$ cat src/rtl/io_input_conditioner.sv
// -----------------------------------------------------------------------------
// io_input_conditioner
//
// Conditions raw board inputs for the LSU input buffer.
//   * 32 switches: plain 2-flop synchronizer, no debounce.
//   * 4 buttons:   optional inversion (so pressed reads as 1), 2-flop
//                  synchronizer, per-button debounce counter, rising-edge
//                  (press) detection, sticky press-event bits and a single
//                  one-cycle acknowledge strobe for any accepted press.
//
// Parameters
//   DB_CYCLES      consecutive mismatching synchronized samples needed to
//                  accept a new button level (legal: 2 .. 2**DB_CNT_W - 1)
//   DB_CNT_W       width of each debounce counter
//   BTN_ACTIVE_LOW 1: raw buttons are inverted before synchronization
//
// Ports
//   i_clk         clock, all state updates on the rising edge
//   i_rst_n       asynchronous active-low reset
//   i_io_sw_raw   [31:0] raw switch pins (asynchronous)
//   i_io_btn_raw  [3:0]  raw button pins (asynchronous)
//   i_evt_clr     clears all sticky press events (a same-edge press wins)
//   o_io_sw       [31:0] synchronized switch levels
//   o_io_btn      [3:0]  debounced button levels, 1 = pressed
//   o_btn_evt     [3:0]  sticky press-event bits
//   o_ack         one-cycle pulse on any accepted press
// -----------------------------------------------------------------------------
module io_input_conditioner #(
  parameter int DB_CYCLES      = 50000,
  parameter int DB_CNT_W       = 16,
  parameter bit BTN_ACTIVE_LOW = 1'b1
) (
  input  logic        i_clk,
  input  logic        i_rst_n,
  input  logic [31:0] i_io_sw_raw,
  input  logic [3:0]  i_io_btn_raw,
  input  logic        i_evt_clr,
  output logic [31:0] o_io_sw,
  output logic [3:0]  o_io_btn,
  output logic [3:0]  o_btn_evt,
  output logic        o_ack
);

  localparam int NUM_BTN = 4;

  // Terminal count: the counter never goes past this value, so it cannot wrap.
  localparam logic [DB_CNT_W-1:0] DB_LAST = DB_CNT_W'(DB_CYCLES - 1);
  localparam logic [DB_CNT_W-1:0] CNT_ONE = DB_CNT_W'(1);

  // Synchronizers
  logic [31:0] sw_ff1, sw_ff2;
  logic [3:0]  btn_in;            // polarity-corrected raw buttons
  logic [3:0]  btn_ff1, btn_ff2;  // btn_ff2 is the synchronized level 's'

  // Debouncer state and next-state
  logic [3:0]          stable, stable_nxt;
  logic [DB_CNT_W-1:0] cnt     [NUM_BTN];
  logic [DB_CNT_W-1:0] cnt_nxt [NUM_BTN];
  logic [3:0]          press;     // stable rises on this edge

  // Sticky events and strobe
  logic [3:0] btn_evt;
  logic       ack;

  assign btn_in = BTN_ACTIVE_LOW ? ~i_io_btn_raw : i_io_btn_raw;

  // ---------------------------------------------------------------------------
  // Two-flop synchronizers for switches and buttons.
  // ---------------------------------------------------------------------------
  // NOTE: clocked state uses non-blocking assignments so every flop samples
  // pre-edge values; blocking here would collapse the two stages into one.
  always_ff @(posedge i_clk or negedge i_rst_n) begin
    if (!i_rst_n) begin
      sw_ff1  <= '0;
      sw_ff2  <= '0;
      btn_ff1 <= '0;
      btn_ff2 <= '0;
    end else begin
      sw_ff1  <= i_io_sw_raw;
      sw_ff2  <= sw_ff1;
      btn_ff1 <= btn_in;
      btn_ff2 <= btn_ff1;
    end
  end

  // ---------------------------------------------------------------------------
  // Debounce next-state. Any sample matching the accepted level restarts the
  // count; DB_CYCLES consecutive mismatches accept the new level.
  // ---------------------------------------------------------------------------
  // NOTE: every output of this block gets a default before any branch, so no
  // path leaves a value unassigned and no latch is inferred.
  always_comb begin
    stable_nxt = stable;
    for (int i = 0; i < NUM_BTN; i++) begin
      cnt_nxt[i] = '0;
      if (btn_ff2[i] == stable[i]) begin
        cnt_nxt[i] = '0;
      end else if (cnt[i] == DB_LAST) begin
        stable_nxt[i] = btn_ff2[i];
        cnt_nxt[i]    = '0;
      end else begin
        cnt_nxt[i] = cnt[i] + CNT_ONE;
      end
    end
    press = stable_nxt & ~stable;
  end

  // ---------------------------------------------------------------------------
  // Debounce state, sticky events and the registered acknowledge strobe.
  // ---------------------------------------------------------------------------
  // NOTE: the counter array is only four entries of control state, so it is
  // reset explicitly; a reset mid-debounce must discard any partial count.
  always_ff @(posedge i_clk or negedge i_rst_n) begin
    if (!i_rst_n) begin
      stable  <= '0;
      btn_evt <= '0;
      ack     <= 1'b0;
      for (int i = 0; i < NUM_BTN; i++) begin
        cnt[i] <= '0;
      end
    end else begin
      stable <= stable_nxt;
      for (int i = 0; i < NUM_BTN; i++) begin
        cnt[i] <= cnt_nxt[i];
      end
      // Set has priority over clear so a press coinciding with a clear is kept.
      btn_evt <= (btn_evt & ~{NUM_BTN{i_evt_clr}}) | press;
      // Several simultaneous presses still give a single pulse.
      ack     <= |press;
    end
  end

  assign o_io_sw   = sw_ff2;
  assign o_io_btn  = stable;
  assign o_btn_evt = btn_evt;
  assign o_ack     = ack;

endmodule

$ cat config.mk
export PLATFORM = ihp-sg13g2
export DESIGN_NAME = io_input_conditioner
export DESIGN_NICKNAME = d
export VERILOG_FILES = /design/src/rtl/io_input_conditioner.sv
export SDC_FILE = /design/constraint.sdc
export NUM_CORES = 1
export LEC_CHECK = 0
export BUFFER_PORTS_ARGS = -buffer_cell sg13g2_buf_4
export CAP_MARGIN = 20
export CORE_UTILIZATION = 55
export CTS_CLUSTER_DIAMETER = 150
export CTS_CLUSTER_SIZE = 4
export DETAILED_ROUTE_END_ITERATION = 6
export PLACE_DENSITY = 0.8
export SETUP_SLACK_MARGIN = 0.02
export SKIP_CTS_REPAIR_TIMING = 1
export SLEW_MARGIN = 10
export SYNTH_ARGS = -nofsm -noshare
export SYNTH_HDL_FRONTEND = slang
export SYNTH_SLANG_ARGS = --single-unit
$ cat constraint.sdc
create_clock -name i_clk -period 2.2 [get_ports i_clk]
set_input_delay 0.22 -clock i_clk [delete_from_list [all_inputs] [get_ports i_clk]]
set_output_delay 0.22 -clock i_clk [all_outputs]
set_load 0.03 [all_outputs]
Word-level counts from Yosys, hierarchy flattened --
Cells that the tools add are included.
Cells by class: add/subtract/negate cells 4, eq/ne operators 8, muxes and demuxes 16, bitwise logic cells 6, reductions and logical operators 1
Operators with widths (number):
- $mux W16 | 8
- $add A16 B1 Y16 const B | 4
- $eq A16 B16 Y1 const B | 4
- $not A4 Y4 | 3
- $and A4 B4 Y4 | 2
- $mux W1 | 8
- $eq A1 B1 Y1 | 4
- $or A4 B4 Y4 | 1
- $reduce_or A4 Y1 | 1
Storage, ports and cells: bits in registers 145, input port bits 39, logic and storage cells 46

Longest topological paths before layout --
Gate-level depths: netlist of run 1.
word-level depth 5, mapped depth 5, gate-level depth less buffers 4

Least setup slack after synthesis of run 1 --
Ideal clock, no wire load.
path type register to register, start point register cnt[48] in the netlist's numbering, end point register cnt[52] in the netlist's numbering, setup time 0.128 ns, data arrival time 0.986 ns, setup slack 1.086 ns, cell stages (with the launch flop) 5, period minus slack after synthesis 1.114 ns, cell sequence dfrbpq_1 nand4_1 or4_1 o21ai_1 nor2_1
RTL lines:
- start, declared | RTL line 57 | logic [DB_CNT_W-1:0] cnt [NUM_BTN];
- start signal, assigned by index | RTL line 124 | cnt[i] <= cnt_nxt[i];

==> summary.md, run 1 <==
| Metric | Value |
|---|---|
| Number of port buffers | `79` |
| Vias in the first global route | `3701` |
| DIE AREA | `28900 um^2` |
| Max Transition Viols Final | `0` |
| Area grow syn2layout | `28.5%` |
| Synth warn | `1` |
| Area leader, netlist | `dfrbpq_1` |
| Total Negative Setup Slacks | `0 ns` |
| Clk pin slew, worst setup/hold paths | `0.04 ns` |
| Sw Share | `0.155` |
| RePlAce Congestion | `0.483` |
| Seq cells post-synth | `145` |
| Max Cap Viol | `0` |
| Metal3 Routed Length | `5470 um` |
| Iter 0 DRT Violations | `198` |
| Share of the synthesized area in the top cell type | `0.709` |
| Row cnt | `35` |
| Power per cell area | `442 nW/um^2` |
| I/O pin count | `80` |
| Largest net degree at the start of global routing | `17` |
| Violated checks | `max-fanout violations` |
| Reg2reg path depth | `4` |
| Pins over their fanout limit | `1` |
| LEAKAGE | `410 nW` |
| R2r endpoint | `cnt[52]$_DFF_PN0_` |
| Worst IR Drop VDD | `16.1 mV` |
| Area contributors post-synth | `dfrbpq_1 (71%), xnor2_1 (5.7%), nor2_1 (4.7%)` |
| Hold Slack | `0.0249 ns` |
| Drt wl/cell | `26.0 um` |
| Initial antenna violation count | `1` |
| Synth Cell Area | `10000 um^2` |
| Final hold vios | `0` |
| Syn Area/Cell | `22.9 um^2` |
| Worst-case clock skew | `0.0129 ns` |
| HP Start | `i_evt_clr` |
| Syn Nets | `477` |
| CTS tree | `done` |
| Commonest cells post-synth | `dfrbpq_1 (145), nor2_1 (65), xnor2_1 (39)` |
| RSZ-0062 raised after global routing | `false` |
| CP max stage cell | `nand4_1` |
| Root Buffer | `buf_4` |
| DR vias | `3796` |
| Hold EP | `o_btn_evt[1]$_DFF_PN0_` |
| Overflow after GRT | `0` |
| Crit path largest cell delay | `0.34 ns` |
| Worst Path Required | `2.50 ns` |
| Worst-margin pin slew | `0.405 ns` |
| Power consumption | `5.69 mW` |
| Vias per cell | `5.92` |
| Clk pwr share | `0.325` |
| Final #Nets | `667` |
| Seq/Total Area, Yosys | `0.709` |
| Fillers | `712` |
| Reg-to-reg startpoint | `cnt[48]$_DFF_PN0_` |
| Worst skew pair latency | `0.44 ns` |
| Clock buffer depth | `3` |
| Worst Hold Path Cells | `3` |
| Worst setup margin | `0.824 ns` |
| Metal4 Routed Length | `402 um` |
| Most common cell in the netlist | `dfrbpq_1` |
| Critical path class | `reg2reg` |
| Max layer used | `Metal4` |
| Core Area | `17800 um^2` |
| Place WS | `0.838 ns` |
| Well Taps | `0` |
| Drc violations | `0` |
| First-pass GRT wire length | `24300 um` |
| Netlist cell types | `21` |
| # clock sinks | `145` |
| Comb pwr share | `0.038` |
| TritonCTS Buffers | `49` |
| DRT Metal2 WL | `10800 um` |
| Share of cells above drive strength 1 | `0.200` |
| Peak Freq | `727 MHz` |
| Period utilization | `0.625` |
| First drt pass iteration count | `4` |
| Cell breakdown of the critical path | `nand4_1 > or4_1 > o21ai_1 > nor2_1` |
| CP Launch Type | `flop` |
| Cell internal pwr | `4.81 mW` |
| # setup viols final | `0` |
| ANT nets after route | `0` |
| Worst Path Max Fanout | `7` |
| Routed WL | `16700 um` |
| Synth Instances | `438` |
| Initial core utilization | `0.563` |
| Reg power frac | `0.637` |
| Die Wd | `170 um` |
| DP HPWL | `10800 um` |
| Arr. time, crit path | `1.68 ns` |
| Hold Crit Class | `in2reg` |
| Final Critical Period | `1.38 ns` |
| CP endpoint kind | `flop` |
| N_diodes | `0` |
| Reg-to-reg slack, setup | `0.82 ns` |
| H-Tree Depth | `5` |
| Gr usage total | `0.0737` |
| Status | `finished with violations` |
| Sw Pwr | `0.881 mW` |
| Die height | `170 um` |
| Top FF cell, synth | `dfrbpq_1` |
| Slew HR | `0.838` |
==> stage by stage <==
stage / cell area [um^2] / cells / utilization
after floorplan: 10000 / 438 / -
after global placement: 11300 / 540 / 0.637
after detailed placement: 11300 / 540 / 0.637
after CTS: 12300 / 604 / 0.690
after global routing: 12900 / 641 / 0.724
final: 12900 / 641 / 0.724
==> per-layer routing <==
layer   up-vias  track usage
Metal5        -            0
Metal4        0      0.00111
Metal3       77       0.0926
Metal2     1731        0.216
Metal1     1988            -
==> placed cells by master (no fill, tap or decap), types with 12 or more instances in the layout <==
master         synthesis  layout
nor2_1                65      65
inv_1                 24      39
nand3_1               12      12
dfrbpq_1             145     145
xor2_1                18      18
nand2_1               23      23
dlygate4sd3_1          0      37
buf_4                  0     112
buf_1                  7      30
xnor2_1               39      39
buf_8                  0      16
nand4_1               17      17
nor4_1                17      17
==> power by group through the flow <==
stage / clock, mW / combinational, mW / sequential, mW
3_5_place_dp: 0 / 0.175 / 3.66
6_report: 1.85 / 0.219 / 3.63
5_1_grt: 2.02 / 0.236 / 3.63
3_3_place_gp: 0 / 0.170 / 3.66
4_1_cts: 1.85 / 0.176 / 3.62
2_1_floorplan: 0 / 0.0256 / 3.68
==> final cells by class <==
| class | count | area, um^2 | share of cell area |
|---|---|---|---|
| Clock buffer | 49 | 856 | 0.0666 |
| Clock inverter | 15 | 81.6 | 0.00635 |
| Inverter | 24 | 131 | 0.0102 |
| Multi-Input combinational cell | 262 | 2730 | 0.212 |
| Sequential cell | 145 | 7100 | 0.552 |
| Timing Repair Buffer | 146 | 1970 | 0.153 |
==> state kept, by name (all words and copies together), names as in the netlist <==
register / cells
o_io_sw: 32
o_io_btn: 4
cnt: 64
btn_ff2: 4
o_btn_evt: 4
btn_ff1: 4
sw_ff1: 32
o_ack: 1
==> worst max-delay path, delay by kind of cell, from the launching register on <==
kind | cells | cell delay, ns
DFF | 1 | 0.25
and+or+nand+nor | 3 | 0.73
AOI/OAI and AO/OA | 1 | 0.27
==> worst max-delay path by stage <==
stage                       from                end  slack, ns  cells past startpoint
2_1_floorplan  cnt[48]$_DFF_PN0_  cnt[52]$_DFF_PN0_       1.09                      4
3_3_place_gp   cnt[48]$_DFF_PN0_  cnt[56]$_DFF_PN0_       0.91                      4
3_5_place_dp   cnt[48]$_DFF_PN0_  cnt[57]$_DFF_PN0_       0.84                      4
4_1_cts        cnt[48]$_DFF_PN0_  cnt[52]$_DFF_PN0_       0.81                      4
5_1_grt         cnt[0]$_DFF_PN0_  cnt[15]$_DFF_PN0_       0.69                      4
6_report       cnt[48]$_DFF_PN0_  cnt[52]$_DFF_PN0_       0.82                      4
==> cells by family after synthesis <==
group                     share of synthesized area
AOI/OAI and AO/OA                            0.0170
xor gates and xnor gates                     0.0826
buffers and inverters                        0.0181
and+or+nand+nor                               0.165
muxes                                       0.00725
DFF                                           0.709
Power figures use the tool's default switching activity.
==> inputs of run 2 (changes only) <==
- clock period: 2.2 -> 1.35 ns (I/O delays scaled with it)
==> run 2 against run 1 <==
Compared with the run above:
- the flow still finishes with violations (max-fanout violations)
- first-iteration DRC count is 28% higher
- via count increased by 1.8%
- register-to-register slack got worse by 0.69 ns
- combinational power grew 65%
- count of clock-buffer cells in the layout did not move
- total power is 63% higher
- cell count increased by 1.1%
- critical path depth did not move
- global-route usage decreased by 0.35 points
- sequential cell count stayed put
- critical endpoint is now cnt[24]$_DFF_PN0_
- die area unchanged
- largest power group unchanged
==> summary.md, run 2 (same netlist as run 1, synthesis figures left out) <==
| Metric | Value |
|---|---|
| Die height | `170 um (unchanged)` |
| Gr usage total | `0.0702 (was 0.0737)` |
| LEAKAGE | `410 nW (about the same)` |
| DIE AREA | `28900 um^2 (unchanged)` |
| Core Area | `17800 um^2 (unchanged)` |
| Reg-to-reg startpoint | `cnt[17]$_DFF_PN0_ (was cnt[48]$_DFF_PN0_)` |
| Worst path bufs/invs | `0 (unchanged)` |
| # setup viols final | `0 (unchanged)` |
| Finished Core Util | `0.728 (was 0.724)` |
| Worst-margin pin slew | `0.356 ns (was 0.405 ns)` |
| Drc violations | `0 (unchanged)` |
| Most flop-heavy register | `cnt (unchanged)` |
| Reg power frac | `0.637 (about the same)` |
| Metal2 global-route usage | `0.205 (was 0.216)` |
| First-pass GRT wire length | `23600 um (was 24300 um)` |
| Number of port buffers | `79 (unchanged)` |
| Worst Path Max Fanout | `6 (was 7)` |
| Cell internal pwr | `7.84 mW (was 4.81 mW)` |
| Largest net degree at the start of global routing | `17 (unchanged)` |
| Area grow syn2layout | `29.4% (was 28.5%)` |
| CP Launch Type | `flop (unchanged)` |
| Clock buffer depth | `3 (unchanged)` |
| Max Transition Viols Final | `0 (unchanged)` |
| GR Metal3 Demand/Resource | `0.0895 (was 0.0926)` |
| Share of cells above drive strength 1 | `0.210 (was 0.200)` |
| Period utilization | `0.898 (was 0.625)` |
| Final hold vios | `0 (unchanged)` |
| Reg-to-reg slack, setup | `0.14 ns (was 0.82 ns)` |
| CP endpoint kind | `flop (unchanged)` |
| H-Tree Depth | `5 (unchanged)` |
| Row cnt | `35 (unchanged)` |
| Area occupied by multi-input gates | `2740 um^2 (was 2730 um^2)` |
| Final Critical Period | `1.21 ns (was 1.38 ns)` |
| CP Launch Point | `cnt[17]$_DFF_PN0_ (was cnt[48]$_DFF_PN0_)` |
| HP Start | `i_io_sw_raw[8] (was i_evt_clr)` |
| Largest delay contributor family on the critical path | `simple AND/OR/NAND/NOR gates (unchanged)` |
| Worst Path Required | `1.63 ns (was 2.50 ns)` |
| Arr. time, crit path | `1.49 ns (was 1.68 ns)` |
| Clk pwr share | `0.324 (was 0.325)` |
| Register area | `7100 um^2 (unchanged)` |
| Initial core utilization | `0.563 (unchanged)` |
| Iter 0 DRT Violations | `254 (was 198)` |
| DR vias | `3863 (was 3796)` |
| Place WS | `0.114 ns (was 0.838 ns)` |
| Total Negative Setup Slacks | `0 ns (unchanged)` |
| Clk pin slew, worst setup/hold paths | `0.04 ns (about the same)` |
| Grt peak-use layer | `Metal2 (unchanged)` |
| Crit path largest cell delay | `0.32 ns (was 0.34 ns)` |
| Die Wd | `170 um (unchanged)` |
| Worst-case clock skew | `0.00944 ns (was 0.0129 ns)` |
| Peak Freq | `825 MHz (was 727 MHz)` |
| Pins over their fanout limit | `1 (unchanged)` |
| Worst Hold Path Cells | `2 (was 3)` |
| Worst setup margin | `0.138 ns (was 0.824 ns)` |
| RSZ-0062 raised after global routing | `false (unchanged)` |
| TritonCTS Buffers | `49 (unchanged)` |
| Hold Crit Class | `in2reg (unchanged)` |
| Max Cap Viol | `0 (unchanged)` |
| Root Buffer | `buf_4 (unchanged)` |
| Power consumption | `9.28 mW (was 5.69 mW)` |
| Initial antenna violation count | `0 (was 1)` |
| Vias per cell | `5.96 (was 5.92)` |
| Power per cell area | `716 nW/um^2 (was 442 nW/um^2)` |
| Comb pwr share | `0.039 (was 0.038)` |
| Max reg flops | `64 (unchanged)` |
| First drt pass iteration count | `4 (unchanged)` |
| R2r endpoint | `cnt[24]$_DFF_PN0_ (was cnt[52]$_DFF_PN0_)` |
| Non-Filler Instances | `648 (was 641)` |
| GRT Metal4 Usage | `0 (was 0.00111)` |
| RePlAce Congestion | `0.491 (was 0.483)` |
| CTS tree | `done (unchanged)` |
| I/O pin count | `80 (unchanged)` |
| CP max stage cell | `o21ai_1 (was nand4_1)` |
| Sw Pwr | `1.43 mW (was 0.881 mW)` |
| Vias in the first global route | `3645 (was 3701)` |
| Reg2reg path depth | `4 (unchanged)` |
| Sw Share | `0.154 (was 0.155)` |
| Status | `finished with violations (unchanged)` |
| Fillers | `685 (was 712)` |
| Violated checks | `max-fanout violations (unchanged)` |
| Cell breakdown of the critical path | `nand4_1 > or4_1 > o21ai_1 > nor2_1 (unchanged)` |
| Critical path class | `reg2reg (unchanged)` |
| Slew HR | `0.858 (was 0.838)` |
| Worst skew pair latency | `0.42 ns (was 0.44 ns)` |
| Overflow after GRT | `0 (unchanged)` |
| Most common cell after layout, fill and taps aside | `dfrbpq_1 (unchanged)` |
| Hold EP | `sw_ff1[8]$_DFF_PN0_ (was o_btn_evt[1]$_DFF_PN0_)` |
| Most frequent cells in the layout | `dfrbpq_1 (145), buf_4 (112), nor2_1 (65), inv_1 (39), xnor2_1 (39) (unchanged)` |
| Drt wl/cell | `26.1 um (was 26.0 um)` |
| N_diodes | `0 (unchanged)` |
| Worst IR Drop VDD | `4.26 mV (was 16.1 mV)` |
| Placed Instances | `546 (was 540)` |
| Final #Nets | `674 (was 667)` |
| # clock sinks | `145 (unchanged)` |
| Routed WL | `16900 um (was 16700 um)` |
| ANT nets after route | `0 (unchanged)` |
| Well Taps | `0 (unchanged)` |
| Critical path depth in cells | `4 (unchanged)` |
| DP HPWL | `10700 um (was 10800 um)` |
-- run 2: cell count changes in the layout (fill, tap and decap cells not counted), sizes merged --
cell         change
buf              +6
dlygate4sd3      +1
-- run 2: area by class of cell --
class                           count  share of cell area
Clock buffer                       49              0.0661
Clock inverter                     15             0.00630
Inverter                           24              0.0101
Multi-Input combinational cell    262               0.211
Sequential cell                   145               0.548
Timing Repair Buffer              153               0.158
-- run 2: power groups by stage --
stage	sequential (mW)	combinational [mW]	clock (mW)
floorplan	6.00	0.0416	0
global placement	5.96	0.281	0
detailed placement	5.97	0.288	0
CTS	5.91	0.290	3.00
global route	5.91	0.387	3.23
finish	5.91	0.362	3.01
-- run 2: layer usage --
layer	share of wire	wire length [um]	up-vias
Metal4	0.037	633	0
Metal5	0	0	-
Metal2	0.63	10700	1773
Metal1	-	-	2000
Metal3	0.33	5580	90
-- run 2: stage by stage --
step / hold slack [ns] / area (um^2)
after global placement: 0.184 / 11400
after global routing: 0.143 / 13000
after detailed placement: 0.184 / 11400
after floorplan: 0.167 / 10000
final: 0.177 / 13000
after CTS: -0.219 / 12300
-- run 2: worst max path at each step --
stage	to
CTS	o_ack$_DFF_PN0_
floorplan	cnt[52]$_DFF_PN0_
finish	cnt[24]$_DFF_PN0_
global route	o_ack$_DFF_PN0_
global placement	o_ack$_DFF_PN0_
detailed placement	o_ack$_DFF_PN0_
